**config.mk**
```make
export PLATFORM = asap7
export DESIGN_NAME = updown_mod_counter_flat
export DESIGN_NICKNAME = d
export VERILOG_FILES = /design/src/rtl/updown_mod_counter_if.sv /design/src/rtl/updown_mod_counter.sv /design/src/flat_wrapper.sv
export SDC_FILE = /design/constraint.sdc
export NUM_CORES = 1
export LEC_CHECK = 0
export BUFFER_PORTS_ARGS = -buffer_cell BUFx4_ASAP7_75t_R
export CAP_MARGIN = 20
export CORE_MARGIN = 1.2
export CORE_UTILIZATION = 40
export CORNER = TC
export CTS_CLUSTER_SIZE = 28
export DETAILED_ROUTE_END_ITERATION = 8
export HOLD_SLACK_MARGIN = 3.0
export PLACE_DENSITY = 0.67
export SYNTH_ARGS = -nofsm -noshare
export SYNTH_HDL_FRONTEND = slang
export SYNTH_SLANG_ARGS = --single-unit
export TNS_END_PERCENT = 20
```
**constraint.sdc**
```tcl
# times in ps, capacitances in fF
create_clock -name clk -period 260 [get_ports clk]
set_input_delay 39 -clock clk [delete_from_list [all_inputs] [get_ports clk]]
set_output_delay 39 -clock clk [all_outputs]
set_load 0.5 [all_outputs]
```
**src/rtl/updown_mod_counter_if.sv**
```systemverilog
// Control/status bundle for updown_mod_counter; presc exists only when
// CNT_PRESCALE_EN is defined.
interface updown_mod_counter_if #(
   parameter int WIDTH   = 8,
   parameter int PRESC_W = 4
);
   logic             clr;
   logic             clr_flags;
   logic             load;
   logic [WIDTH-1:0] load_val;
   logic             pause;
   logic             dir;
   logic [WIDTH-1:0] limit;
   logic [WIDTH-1:0] count;
   logic             zero;
   logic             tc;
   logic             ovf;
   logic             unf;
`ifdef CNT_PRESCALE_EN
   logic [PRESC_W-1:0] presc;
`endif

   if (WIDTH < 2 || PRESC_W < 1) begin : g_param_check
      $error("updown_mod_counter_if: bad WIDTH/PRESC_W");
   end

   modport master (
`ifdef CNT_PRESCALE_EN
      output presc,
`endif
      output clr, clr_flags, load, load_val, pause, dir, limit,
      input  count, zero, tc, ovf, unf
   );

   modport slave (
`ifdef CNT_PRESCALE_EN
      input  presc,
`endif
      input  clr, clr_flags, load, load_val, pause, dir, limit,
      output count, zero, tc, ovf, unf
   );
endinterface

```
**src/rtl/updown_mod_counter.sv**
```systemverilog
// Parametrised up/down modulo counter with wrap/saturate, terminal-count pulse
// and sticky ovf/unf flags. Optional step prescaler: define CNT_PRESCALE_EN.
module updown_mod_counter #(
   parameter int WIDTH    = 8,
   parameter int SATURATE = 0,
   parameter int PRESC_W  = 4
) (
   input logic                 clk,
   input logic                 reset,
   updown_mod_counter_if.slave bus
);
   logic [WIDTH-1:0] count_r;
   logic [WIDTH-1:0] count_nxt_s;
   logic             tc_r;
   logic             tc_nxt_s;
   logic             ovf_r;
   logic             unf_r;
   logic             ovf_set_s;
   logic             unf_set_s;
   logic             tick_s;

   if (WIDTH < 2 || PRESC_W < 1) begin : g_param_check
      $error("updown_mod_counter: bad WIDTH/PRESC_W");
   end

`ifdef CNT_PRESCALE_EN
   logic [PRESC_W-1:0] presc_r;
   logic [PRESC_W-1:0] presc_nxt_s;

   // Prescaler phase: frozen by pause, zeroed by clr/load, tick at presc.
   always_comb begin
      presc_nxt_s = presc_r;
      tick_s      = 1'b0;
      if (bus.clr || bus.load) begin
         presc_nxt_s = {PRESC_W{1'b0}};
      end else if (bus.pause) begin
         presc_nxt_s = presc_r;
      end else if (presc_r == bus.presc) begin
         presc_nxt_s = {PRESC_W{1'b0}};
         tick_s      = 1'b1;
      end else begin
         presc_nxt_s = presc_r + PRESC_W'(1);
      end
   end

   // Prescaler register.
   always_ff @(posedge clk or negedge reset) begin
      if (!reset) begin
         presc_r <= {PRESC_W{1'b0}};
      end else begin
         presc_r <= presc_nxt_s;
      end
   end
`else
   assign tick_s = 1'b1;
`endif

   // Next count and boundary events; priority clr > load > pause > step.
   always_comb begin
      count_nxt_s = count_r;
      tc_nxt_s    = 1'b0;
      ovf_set_s   = 1'b0;
      unf_set_s   = 1'b0;
      if (bus.clr) begin
         count_nxt_s = {WIDTH{1'b0}};
      end else if (bus.load) begin
         count_nxt_s = bus.load_val;
      end else if (bus.pause || !tick_s) begin
         count_nxt_s = count_r;
      end else begin
         case (bus.dir)
            1'b0: begin
               // count above limit also counts as the upper boundary
               if (count_r < bus.limit) begin
                  count_nxt_s = count_r + WIDTH'(1);
               end else begin
                  count_nxt_s = (SATURATE != 0) ? count_r : {WIDTH{1'b0}};
                  tc_nxt_s    = 1'b1;
                  ovf_set_s   = 1'b1;
               end
            end
            1'b1: begin
               if (count_r != {WIDTH{1'b0}}) begin
                  count_nxt_s = count_r - WIDTH'(1);
               end else begin
                  count_nxt_s = (SATURATE != 0) ? {WIDTH{1'b0}} : bus.limit;
                  tc_nxt_s    = 1'b1;
                  unf_set_s   = 1'b1;
               end
            end
            default: count_nxt_s = count_r;
         endcase
      end
   end

   // Count, terminal-count pulse and sticky flags (set beats clr_flags).
   always_ff @(posedge clk or negedge reset) begin
      if (!reset) begin
         count_r <= {WIDTH{1'b0}};
         tc_r    <= 1'b0;
         ovf_r   <= 1'b0;
         unf_r   <= 1'b0;
      end else begin
         count_r <= count_nxt_s;
         tc_r    <= tc_nxt_s;
         ovf_r   <= ovf_set_s | (ovf_r & ~bus.clr_flags);
         unf_r   <= unf_set_s | (unf_r & ~bus.clr_flags);
      end
   end

   assign bus.count = count_r;
   assign bus.zero  = (count_r == {WIDTH{1'b0}});
   assign bus.tc    = tc_r;
   assign bus.ovf   = ovf_r;
   assign bus.unf   = unf_r;
endmodule

```
**src/flat_wrapper.sv**
```systemverilog
// flat-port wrapper written by rule: the top's interface ports become plain ports
module updown_mod_counter_flat 
#(
   parameter int WIDTH    = 8,
   parameter int SATURATE = 0,
   parameter int PRESC_W  = 4
)
  (clk, reset, bus_clr, bus_clr_flags, bus_load, bus_load_val, bus_pause, bus_dir, bus_limit, bus_count, bus_zero, bus_tc, bus_ovf, bus_unf);
  updown_mod_counter_if #(.WIDTH(WIDTH), .PRESC_W(PRESC_W)) bus_i ();
  input logic clk;
  input logic reset;
  input wire logic [$bits(bus_i.clr)-1:0] bus_clr;
  input wire logic [$bits(bus_i.clr_flags)-1:0] bus_clr_flags;
  input wire logic [$bits(bus_i.load)-1:0] bus_load;
  input wire logic [$bits(bus_i.load_val)-1:0] bus_load_val;
  input wire logic [$bits(bus_i.pause)-1:0] bus_pause;
  input wire logic [$bits(bus_i.dir)-1:0] bus_dir;
  input wire logic [$bits(bus_i.limit)-1:0] bus_limit;
  output wire logic [$bits(bus_i.count)-1:0] bus_count;
  output wire logic [$bits(bus_i.zero)-1:0] bus_zero;
  output wire logic [$bits(bus_i.tc)-1:0] bus_tc;
  output wire logic [$bits(bus_i.ovf)-1:0] bus_ovf;
  output wire logic [$bits(bus_i.unf)-1:0] bus_unf;
  assign bus_i.clr = bus_clr;
  assign bus_i.clr_flags = bus_clr_flags;
  assign bus_i.load = bus_load;
  assign bus_i.load_val = bus_load_val;
  assign bus_i.pause = bus_pause;
  assign bus_i.dir = bus_dir;
  assign bus_i.limit = bus_limit;
  assign bus_count = bus_i.count;
  assign bus_zero = bus_i.zero;
  assign bus_tc = bus_i.tc;
  assign bus_ovf = bus_i.ovf;
  assign bus_unf = bus_i.unf;
  updown_mod_counter #(.WIDTH(WIDTH), .SATURATE(SATURATE), .PRESC_W(PRESC_W)) u_core (.clk(clk), .reset(reset), .bus(bus_i));
endmodule
```
# Word level (Yosys, flattened, before mapping)
# Cells that the tools add are included.
# word_totals
wordCells	36
inputBits	23
latchBits	0
mem_bits_ro	0
mem_bits_rw	0
n_memories	0
ff_bits	11
# op_classes
shifts	0
n_reduce_logical	2
n_eq_ne	1
multipliers	0
muxes	20
n_bitwise	6
n_addsub	2
magnitude_cmp	1
div_mod_pow	0
# ops
cell	count
$mux W8	5
$pmux W8 S2	1
$mux W1	13
$add A8 B1 Y8 const B	1
$logic_not A8 Y1	1
$lt A8 B8 Y1	1
$reduce_bool A8 Y1	1
$sub A8 B1 Y8 const B	1
$ne A3 B3 Y1 const B	1
$and A1 B1 Y1	2
$not A1 Y1	2
$or A1 B1 Y1	2
$pmux W1 S2	1

# Logic depth before layout (Yosys ltp)
# Gate-level depths: netlist of run 1.
# logic_depth
depth_word	7
mapped_depth	6
depth_no_buf	5

# Worst setup path after synthesis of run 1
# OpenSTA, ideal clock, no wires.
# synth_timing
kind	register to register
startpoint	register u_core.count_r[1], in the netlist u_core.bus.count[1]
endpoint	register u_core.count_r[7], in the netlist u_core.bus.count[7]
setup_ps	20.1
synth_period_minus_slack_ps	268.9
stages_incl_launch_ff	7
t_arrival_ps	248.8
slack_ps	-8.9
t_required_ps	239.9
cell_sequence	DFFASRHQNx1 > BUFx12f > OR4x2 > OR4x1 > XNOR2x1 > AO221x1 > AND3x2
# synth_via
elab_chain_cells	6
word_cells_on_any_way	10
# synth_rtl
element	line_no	rtl
start: declaration	updown_mod_counter.sv:12	logic [WIDTH-1:0] count_r;
start signal: assignment	updown_mod_counter.sv:99	count_r <= {WIDTH{1'b0}};
start signal: assignment	updown_mod_counter.sv:104	count_r <= count_nxt_s;
$sub A8 B1 Y8 (tied with other cells)	updown_mod_counter.sv:84	count_nxt_s = count_r - WIDTH'(1);
$mux W8, on equally long branches	updown_mod_counter.sv:83, updown_mod_counter.sv:74	
$pmux W8 S2 *	updown_mod_counter.sv:71	case (bus.dir)
$mux W8 *	updown_mod_counter.sv:68	end else if (bus.pause || !tick_s) begin
$mux W8 *	updown_mod_counter.sv:66	end else if (bus.load) begin
$mux W8 *	updown_mod_counter.sv:64	if (bus.clr) begin
# Mark *: on every way between the ends. The rest lies on a longest branch, timed or not. The select of a mux whose other input is x is not followed.
# A chain may end at the register's enable or synchronous reset.

# Worst setup path after layout of run 1
# layout_timing
startpoint	register u_core.count_r[2], in the netlist u_core.bus.count[2]
endpoint	register u_core.count_r[7], in the netlist u_core.bus.count[7]
# The elaborated chain is that of the path after synthesis.

==> flow_metrics.tcl, run 1 <==
set metrics [dict create \
    status "finished, violations left" \
    violations "setup timing" \
    cts_tree "done" \
    vias 1545 \
    start_util 0.4243 \
    slew_viol_final 0 \
    diodes 0 \
    synth-xor-area-share 0.05892 \
    synth_top_cell_area_share 0.2442 \
    cp_num_cells 6 \
    internal_power_uw 105.8 \
    grt.overflow.total 0 \
    reg2regPathDepth 6 \
    synth_comb_area_leader "compound AO/OA/AOI/OAI gates" \
    stdcell_count 244 \
    crit_required_ps 284 \
    cts_max_path_buffers 2 \
    switching_share 0.3682 \
    hold_slack_ps 10.63 \
    drtIter0Drc 26 \
    htreeDepth 1 \
    cts.sinks 11 \
    yosysSeqAreaShare 0.2442 \
    synth_top_cell_by_area "DFFASRHQNx1" \
    min_period_over_period 1.081 \
    nets 222 \
    cp_top_family "simple AND/OR/NAND/NOR gates" \
    synthTopCellsByArea "DFFASRHQNx1 (24%), OA21x2 (7.2%), AO21x1 (6.7%)" \
    max_stage_delay_ps 81 \
    fmax_mhz 3557 \
    synth_area_per_cell_um2 0.1274 \
    dr_wl_m4_um 38 \
    hp-class "in2async" \
    area_delta_synth_final_pct 40.22 \
    grt_pass1_vias 1470 \
    cts_buffers 3 \
    die_x_um 8.933 \
    hold_viol 0 \
    postSynthCellCount 134 \
    dr.max_layer_used "M5" \
    cts-root-buf "BUFx2" \
    track_usage 0.06931 \
    ir_drop_v 0.001973 \
    p_sw_uw 61.68 \
    finalWirelength_um 428 \
    wl_m3_um 211 \
    fin_skew_ps 2.422 \
    dp_hpwl_um 348.9 \
    seqPwrFrac 0.238 \
    placed_cells 233 \
    crit_arrival_ps 305 \
    slew_headroom 0.7887 \
    slowest_stage "DFFASRHQNx1" \
    gp_congestion 0.4908 \
    grt_max_degree 13 \
    chipHeight_um 8.933 \
    pwr-share-clk 0.198 \
    io_buffers 34 \
    cp_num_buf_inv 1 \
    via_per_inst 6.332 \
    fin_area_um2 23.94 \
    drt-wirelength-per-cell_um 1.754 \
    io_pins 35 \
    crit_fanout 6 \
    yosys.area_share.adder 0 \
    ys_seq_elements 11 \
    synth_compound_area_frac 0.3544 \
    clk_latency_ps 40 \
    p_per_area_mw_per_mm2 6998 \
    route.detailed.drc 0 \
    yosys.area_share.simple 0.2161 \
    p_comb_frac 0.564 \
    clk_pin_slew_ps 22 \
    grt_first_pass_wirelength_um 694 \
    cp_cell_sequence "BUFx3, OR4x2, OR4x1, XNOR2x1, AO221x1, AND3x2" \
    leakagePower_nw 19.95 \
    report.power.total_uw 167.5 \
    start_kind "flop" \
    tightest_slew_ps 67.62 \
    drv_cap 0 \
    die-area_um2 79.80 \
    synthesis.area_um2 17.07 \
    core_area_um2 40.24 \
    period_minus_slack_ps 281.1 \
    first_pass_iters 2 \
    placed_area_um2 22.77 \
    ant_nets 0 \
    critPathCaptureType "flop" \
    drive_above_1_share 0.5202 \
    rows 23 \
    yosys_warnings 1 \
    rsz0062_at_grt "yes" \
    yosysUniqueCellTypes 39 \
    wl_m2_um 155 \
    critical_path_class "reg2reg" \
    postLayoutSetupSlackWorst_ps -21.14 \
    finalSetupViolations 9 \
]
## through the flow
| step | worst slack [ps] | TNS (ps) | util |
|---|---|---|---|
| after detailed placement | -9.102 | -37.76 | 0.5659 |
| after global routing | -28.41 | -175.9 | 0.5949 |
| final | -21.14 | -113.7 | 0.5949 |
| after global placement | -7.068 | -22.18 | 0.5659 |
| after CTS | -22.88 | -95.48 | 0.5895 |
| after floorplan | -4.710 | -7.257 | - |
## synth_stat cells (all sizes together)
master,n
OAI22,2
OA22,1
XNOR2,4
OR2,6
AND2,2
OR3,4
DFFASRHQN,11
AO21,13
AO22,2
BUF,10
AO32,3
NOR2,3
OAI21,1
NAND3,3
AO211,1
AOI22,1
INV,18
OA211,5
AO221,5
OR4,2
AOI21,4
AND3,9
AOI211,1
XOR2,2
AO222,1
AND5,3
OA21,12
NAND2,4
TIEHI,1
## cells by family (layout without fill, tap and decap cells)
kind of cell           Yosys count  in the layout
AO/OA/AOI/OAI                   52             52
AND/OR/NAND/NOR                 36             36
buffers and inverters           28             82
flip-flops                      11             11
XOR/XNOR                         6              6
other                            1             11
## registers in the layout, indices dropped and copies added, names as in the netlist
register and count:
u_core.bus.tc 1, u_core.bus.unf 1, u_core.bus.ovf 1, u_core.bus.count 8
## routing by layer
layer  vias to the layer above  GRT usage
M1                         599          -
M2                         823     0.1519
M3                         101     0.1433
M4                          22    0.01356
M5                           0    0.02770
M6                           0          0
M7                           -          0
## path summary, 6_finish.rpt
check	from	to	slack [ps]
worst min-delay path	reset	u_core.bus.ovf	11
worst min register to register	u_core.bus.unf	u_core.bus.unf	67
worst max register to register	u_core.bus.count[2]	u_core.bus.count[7]	-21
min in group clk	bus_clr_flags	u_core.bus.unf	27
worst max-delay path	u_core.bus.count[2]	u_core.bus.count[7]	-21
max in group asynchronous	reset	u_core.bus.count[0]	234
## cell usage in the layout, fill, tap and decap left out, drive strengths merged, types with 5 or more instances in the layout
master	count
BUF	64
INV	18
AO21	13
OA21	12
DFFASRHQN	11
TIEHI	11
AND3	9
OR2	6
OA211	5
AO221	5
## area by class of cell
| class | instances | area [um2] |
|---|---|---|
| Tap cell | 46 | 1.341 |
| Sequential cell | 11 | 4.170 |
| Fill cell | 237 | 16.30 |
| Multi-Input combinational cell | 94 | 10.99 |
| Timing Repair Buffer | 60 | 5.847 |
| Tie cell | 11 | 0.4811 |
| Inverter | 18 | 0.8165 |
| Clock buffer | 4 | 0.2916 |
## power groups by stage
stage	sequential, mW	combinational, mW	clock (mW)
5_1_grt	0.0401	0.0988	0.0355
6_report	0.0399	0.0944	0.0332
3_3_place_gp	0.0417	0.0863	0
2_1_floorplan	0.0392	0.0609	0
4_1_cts	0.0399	0.0926	0.0333
3_5_place_dp	0.0419	0.0870	0
## what timing repair did
| action | 4_1_cts | 5_1_grt |
|---|---|---|
| endpoints found under the setup margin | 8 | 9 |
| resized for setup | 2 | 2 |
| pin swaps | 3 | 4 |
| gates cloned | 0 | 0 |
| setup buffers | 5 | 1 |
| hold buffers | 1 | 0 |
| endpoints found under the hold margin | 11 | 0 |
Note: power is estimated with default switching activity, not from simulation.
==> run 2, diff against run 1 <==
CAP_MARGIN = default   (was 20)
CORE_UTILIZATION = 48   (was 40)
PLACE_DENSITY = default   (was 0.67)
PLACE_DENSITY_LB_ADDON = 0.12   (was default)
==> run 2 against run 1 <==
Wire length decreased by 0.47%; sequential power increased by 2%; final area increased by 0.91%; critical path depth decreased by 1; the flow still finishes with violations (setup timing); first-iteration DRC count increased by 88%; power increased by 0.72%; clock power decreased by 2%.
==> flow_metrics.tcl, run 2 (synthesized netlist as in run 1, its figures left out) <==
set metrics [dict create \
    report.power.total_uw 168.7 \
    chipHeight_um 8.363 \
    area_delta_synth_final_pct 41.50 \
    cp_cell_sequence "AND5x2, AND5x1, AO21x1, AO221x1, AND3x2" \
    reg2regPathDepth 5 \
    final_common_cell "BUFx4" \
    core_area_um2 33.37 \
    slew_headroom 0.8015 \
    critical_path_class "reg2reg" \
    diodes 0 \
    gp_congestion 0.4745 \
    largest_register_ffs 8 \
    route.detailed.drc 0 \
    wl_m3_um 201 \
    fmax_mhz 3702 \
    internal_power_uw 106.5 \
    fin_skew_ps 3.078 \
    htreeDepth 1 \
    r2r_start "u_core.bus.count[2]" \
    violations "setup timing" \
    start_kind "flop" \
    grt.overflow.total 0 \
    ir_drop_v 0.005204 \
    min_period_over_period 1.039 \
    ant_nets 0 \
    clk_latency_ps 40 \
    grt_max_degree 13 \
    fin_area_um2 24.16 \
    rsz0062_at_grt "yes" \
    drt-wirelength-per-cell_um 1.746 \
    placed_cells 230 \
    cts_tree "done" \
    first_pass_iters 3 \
    switching_share 0.3688 \
    p_sw_uw 62.22 \
    final_cell_mix "BUFx4 (33), BUFx3 (27), INVx1 (13), AO21x1 (13), OA21x2 (12)" \
    p_per_area_mw_per_mm2 6984 \
    rows 21 \
    cp_num_buf_inv 0 \
    slowest_stage "DFFASRHQNx1" \
    crit_required_ps 284 \
    vias 1582 \
    stdcell_count 244 \
    postLayoutSetupSlackWorst_ps -10.15 \
    seqPwrFrac 0.241 \
    clk_pin_slew_ps 23 \
    tightest_slew_ps 63.53 \
    grt_first_pass_wirelength_um 722 \
    status "finished, violations left" \
    die-area_um2 69.94 \
    crit_fanout 6 \
    max_stage_delay_ps 80 \
    period_minus_slack_ps 270.2 \
    cts-root-buf "BUFx2" \
    leakagePower_nw 20.70 \
    io_pins 35 \
    r2r_slack_ps -10 \
    start_util 0.5116 \
    finalWirelength_um 426 \
    cts_max_path_buffers 2 \
    slew_viol_final 0 \
    pwr-share-clk 0.194 \
    hold_viol 0 \
    finalSetupViolations 8 \
    io_buffers 34 \
    p_comb_frac 0.565 \
    crit_arrival_ps 294 \
    dr_wl_m4_um 51 \
    hp-class "in2async" \
    wl_m2_um 153 \
    placed_area_um2 22.63 \
    cp_top_family "simple AND/OR/NAND/NOR gates" \
    cts_buffers 3 \
    nets 226 \
    hold_slack_ps 11.14 \
    drtIter0Drc 49 \
    cts.sinks 11 \
    critPathCaptureType "flop" \
    track_usage 0.08024 \
    dp_hpwl_um 337.2 \
    grt_pass1_vias 1563 \
    fill_cells 188 \
    via_per_inst 6.484 \
    r2r-end "u_core.bus.count[7]" \
    drv_cap 0 \
    drive_above_1_share 0.5396 \
    die_x_um 8.363 \
]
-- run 2: cell count changes in the layout (fill, tap and decap cells not counted), moves of 2 or more --
cell / change
INVx1: -3
BUFx3: +4
BUFx4f: +2
INVx2: +2
-- run 2: metrics by stage --
| step | setup TNS [ps] | util | setup slack [ps] |
|---|---|---|---|
| floorplan | -7.257 | - | -4.710 |
| global placement | -13.85 | 0.6780 | -5.074 |
| detailed placement | -19.81 | 0.6780 | -5.697 |
| CTS | -29.41 | 0.7217 | -7.603 |
| global route | -119.4 | 0.7239 | -18.65 |
| finish | -47.34 | 0.7239 | -10.15 |
-- run 2: worst max path at each step --
| stage | startpoint | cells past startpoint | end | slack (ps) |
|---|---|---|---|---|
| finish | u_core.bus.count[2] | 5 | u_core.bus.count[7] | -10 |
| global route | u_core.bus.count[2] | 6 | u_core.bus.count[6] | -19 |
| CTS | u_core.bus.count[2] | 6 | u_core.bus.count[6] | -8 |
| detailed placement | u_core.bus.count[4] | 6 | u_core.bus.count[7] | -6 |
| global placement | u_core.bus.count[4] | 6 | u_core.bus.count[7] | -5 |
| floorplan | u_core.bus.count[1] | 6 | u_core.bus.count[7] | -5 |
-- run 2: final cells by class --
| type | instances | area (um2) | share of cell area |
|---|---|---|---|
| Inverter | 18 | 0.8748 | 0.03621 |
| Sequential cell | 11 | 4.170 | 0.1726 |
| Multi-Input combinational cell | 94 | 10.94 | 0.4526 |
| Tie cell | 11 | 0.4811 | 0.01992 |
| Tap cell | 42 | 1.225 | 0.05069 |
| Timing Repair Buffer | 64 | 6.182 | 0.2559 |
| Clock buffer | 4 | 0.2916 | 0.01207 |
-- run 2: metal layers --
layer | part of all wire | global-route usage
M2 | 0.36 | 0.1845
M3 | 0.47 | 0.1584
M4 | 0.12 | 0.02220
M5 | 0.042 | 0.02800
M6 | 0 | 0
M7 | 0 | 0
-- run 2: repair_timing --
action | CTS | global route
endpoints found under the setup margin | 9 | 12
endpoints found under the hold margin | 11 | 0
pin swaps | 6 | 5
gates resized for setup | 7 | 4
setup buffers | 9 | 0
hold buffers | 1 | 0
-- run 2: worst reg2reg max path, stage by stage, from the launching register on --
cell,delay (ps)
DFFASRHQNx1,80
AND5x2,58
AND5x1,45
AO21x1,17
AO221x1,27
AND3x2,27
-- run 2: power groups by stage --
stage                     clock network [mW]  logic, mW  registers (mW)
after floorplan                            0     0.0609          0.0392
after global routing                  0.0348     0.0999          0.0409
after CTS                             0.0331     0.0944          0.0405
final                                 0.0327     0.0953          0.0407
after global placement                     0     0.0841          0.0426
after detailed placement                   0     0.0847          0.0427
==> run 3, diff against run 2 <==
REMOVE_ABC_BUFFERS = 1   (was default)
==> run 3 against run 2 <==
The run still ends with setup timing unresolved; setup slack worse by 1.5 ps; core utilization down 0.74 points; final area down 1.0%; combinational power about the same; register-to-register slack about the same; highest routed layer unchanged; largest power group unchanged; maximum frequency down 0.55%; clock skew down 0.42 ps; largest cell class unchanged; flip-flop and latch count unchanged; count of clock-buffer cells in the layout unchanged; via count down 2.9%.
==> flow_metrics.tcl, run 3 (synthesized netlist as in run 1, its figures left out) <==
set metrics [dict create \
    largest_register_ffs 8 \
    switching_share 0.3702 \
    drive_above_1_share 0.5150 \
    clk_latency_ps 41 \
    track_usage 0.07735 \
    seqPwrFrac 0.236 \
    reg2regPathDepth 6 \
    r2r-end "u_core.bus.count[1]" \
    pre_cts_ws_ps -8.648 \
    crit_arrival_ps 296 \
    max_stage_delay_ps 64 \
    fin_skew_ps 2.658 \
    diodes 0 \
    nets 224 \
    final_common_cell "BUFx4" \
    p_comb_frac 0.565 \
    slew_headroom 0.7844 \
    grt.overflow.total 0 \
    p_per_area_mw_per_mm2 7071 \
    leakagePower_nw 20.23 \
    tightest_slew_ps 69.00 \
    cts_tree "done" \
    final_cell_mix "BUFx4 (33), BUFx3 (25), INVx1 (17)" \
    core_area_um2 33.37 \
    area_delta_synth_final_pct 40.05 \
    first_pass_iters 3 \
    drtIter0Drc 34 \
    fmax_mhz 3681 \
    cts-root-buf "BUFx2" \
    grt_first_pass_wirelength_um 680 \
    crit_fanout 6 \
    htreeDepth 1 \
    cp_cell_sequence "BUFx3, XOR2x1, AO32x1, AOI211x1, AO221x1, AND3x1" \
    p_sw_uw 62.59 \
    gp_congestion 0.4653 \
    report.power.total_uw 169.1 \
    critical_path_class "reg2reg" \
    slew_viol_final 0 \
    route.detailed.drc 0 \
    die_x_um 8.363 \
    internal_power_uw 106.5 \
    fill_cells 193 \
    chipHeight_um 8.363 \
    slowest_stage "DFFASRHQNx1" \
    finalWirelength_um 420 \
    r2r_slack_ps -12 \
    crit_start "u_core.bus.count[7]" \
    rsz0062_at_grt "yes" \
    crit_required_ps 284 \
    violations "setup timing" \
    r2r_start "u_core.bus.count[7]" \
    grt_pass1_vias 1562 \
    crit_end "u_core.bus.count[1]" \
    start_util 0.5116 \
    status "finished, violations left" \
    cts.sinks 11 \
    drt-wirelength-per-cell_um 1.736 \
    finalSetupViolations 8 \
    period_minus_slack_ps 271.6 \
    grt_max_degree 13 \
    vias 1536 \
    pwr-share-clk 0.199 \
    min_period_over_period 1.045 \
    drv_cap 0 \
    start_kind "flop" \
    die-area_um2 69.94 \
    postLayoutSetupSlackWorst_ps -11.65 \
    hp-class "in2async" \
    hold_viol 0 \
    via_per_inst 6.347 \
    critPathCaptureType "flop" \
    ir_drop_v 0.004642 \
    dp_hpwl_um 334.7 \
    clk_pin_slew_ps 23 \
    ant_nets 0 \
    rows 21 \
    cts_max_path_buffers 2 \
    cts_buffers 3 \
    io_pins 35 \
    io_buffers 34 \
]
-- run 3: layout make-up --
| type | count | area (um2) | area share |
|---|---|---|---|
| repair buffers | 62 | 6.065 | 0.2537 |
| tie cells | 11 | 0.4811 | 0.02012 |
| well taps | 42 | 1.225 | 0.05122 |
| clock buffers | 4 | 0.2916 | 0.01220 |
| flip-flops and latches | 11 | 4.170 | 0.1744 |
| multi-input cells | 94 | 10.88 | 0.4549 |
| inverters | 18 | 0.8019 | 0.03354 |
-- run 3: through the flow --
stage	hold slack, ps	cell area (um2)	utilization	TNS (ps)	cells
detailed placement	43.69	22.51	0.6745	-29.28	228
floorplan	17.84	16.18	-	-115.3	134
finish	10.25	23.91	0.7165	-66.00	242
global placement	43.46	22.51	0.6745	-16.23	228
CTS	10.89	23.72	0.7108	-52.66	241
global route	10.31	23.91	0.7165	-127.0	242
-- run 3: worst min-delay path by stage --
stage          startpoint                   to
6_report            reset  u_core.bus.count[7]
5_1_grt             reset  u_core.bus.count[3]
4_1_cts             reset  u_core.bus.count[7]
3_5_place_dp        reset  u_core.bus.count[4]
3_3_place_gp        reset  u_core.bus.count[4]
2_1_floorplan       reset  u_core.bus.count[0]
-- run 3: power by group through the flow --
| stage | registers, mW | clock network (mW) | logic (mW) |
|---|---|---|---|
| floorplan | 0.0452 | 0 | 0.0461 |
| global placement | 0.0423 | 0 | 0.0845 |
| detailed placement | 0.0424 | 0 | 0.0852 |
| CTS | 0.0399 | 0.0334 | 0.0931 |
| global route | 0.0401 | 0.0356 | 0.0998 |
| finish | 0.0400 | 0.0337 | 0.0955 |
-- run 3: routing by layer --
metal / GRT usage / routed length (um) / vias to the layer above / share of wire
M1: - / - / 601 / -
M2: 0.1692 / 163 / 819 / 0.39
M4: 0.02100 / 32 / 22 / 0.076
M3: 0.1551 / 200 / 94 / 0.48
M6: 0 / 0 / 0 / 0
M7: 0 / 0 / - / 0
M5: 0.03360 / 23 / 0 / 0.055
-- run 3: timing repair --
item	in CTS	in global routing
setup buffers	8	1
hold buffers	1	0
endpoints found under the setup margin	9	9
endpoints found under the hold margin	11	0
resized for setup	2	3
pin swaps	7	4
-- run 3: critical path, delay by kind of cell, from the launching register on --
family / cells / cell delay, ps
DFF: 1 / 64
and+or+nand+nor: 1 / 25
AOI/OAI and AO/OA: 3 / 115
buffers and inverters: 1 / 25
xor gates and xnor gates: 1 / 25
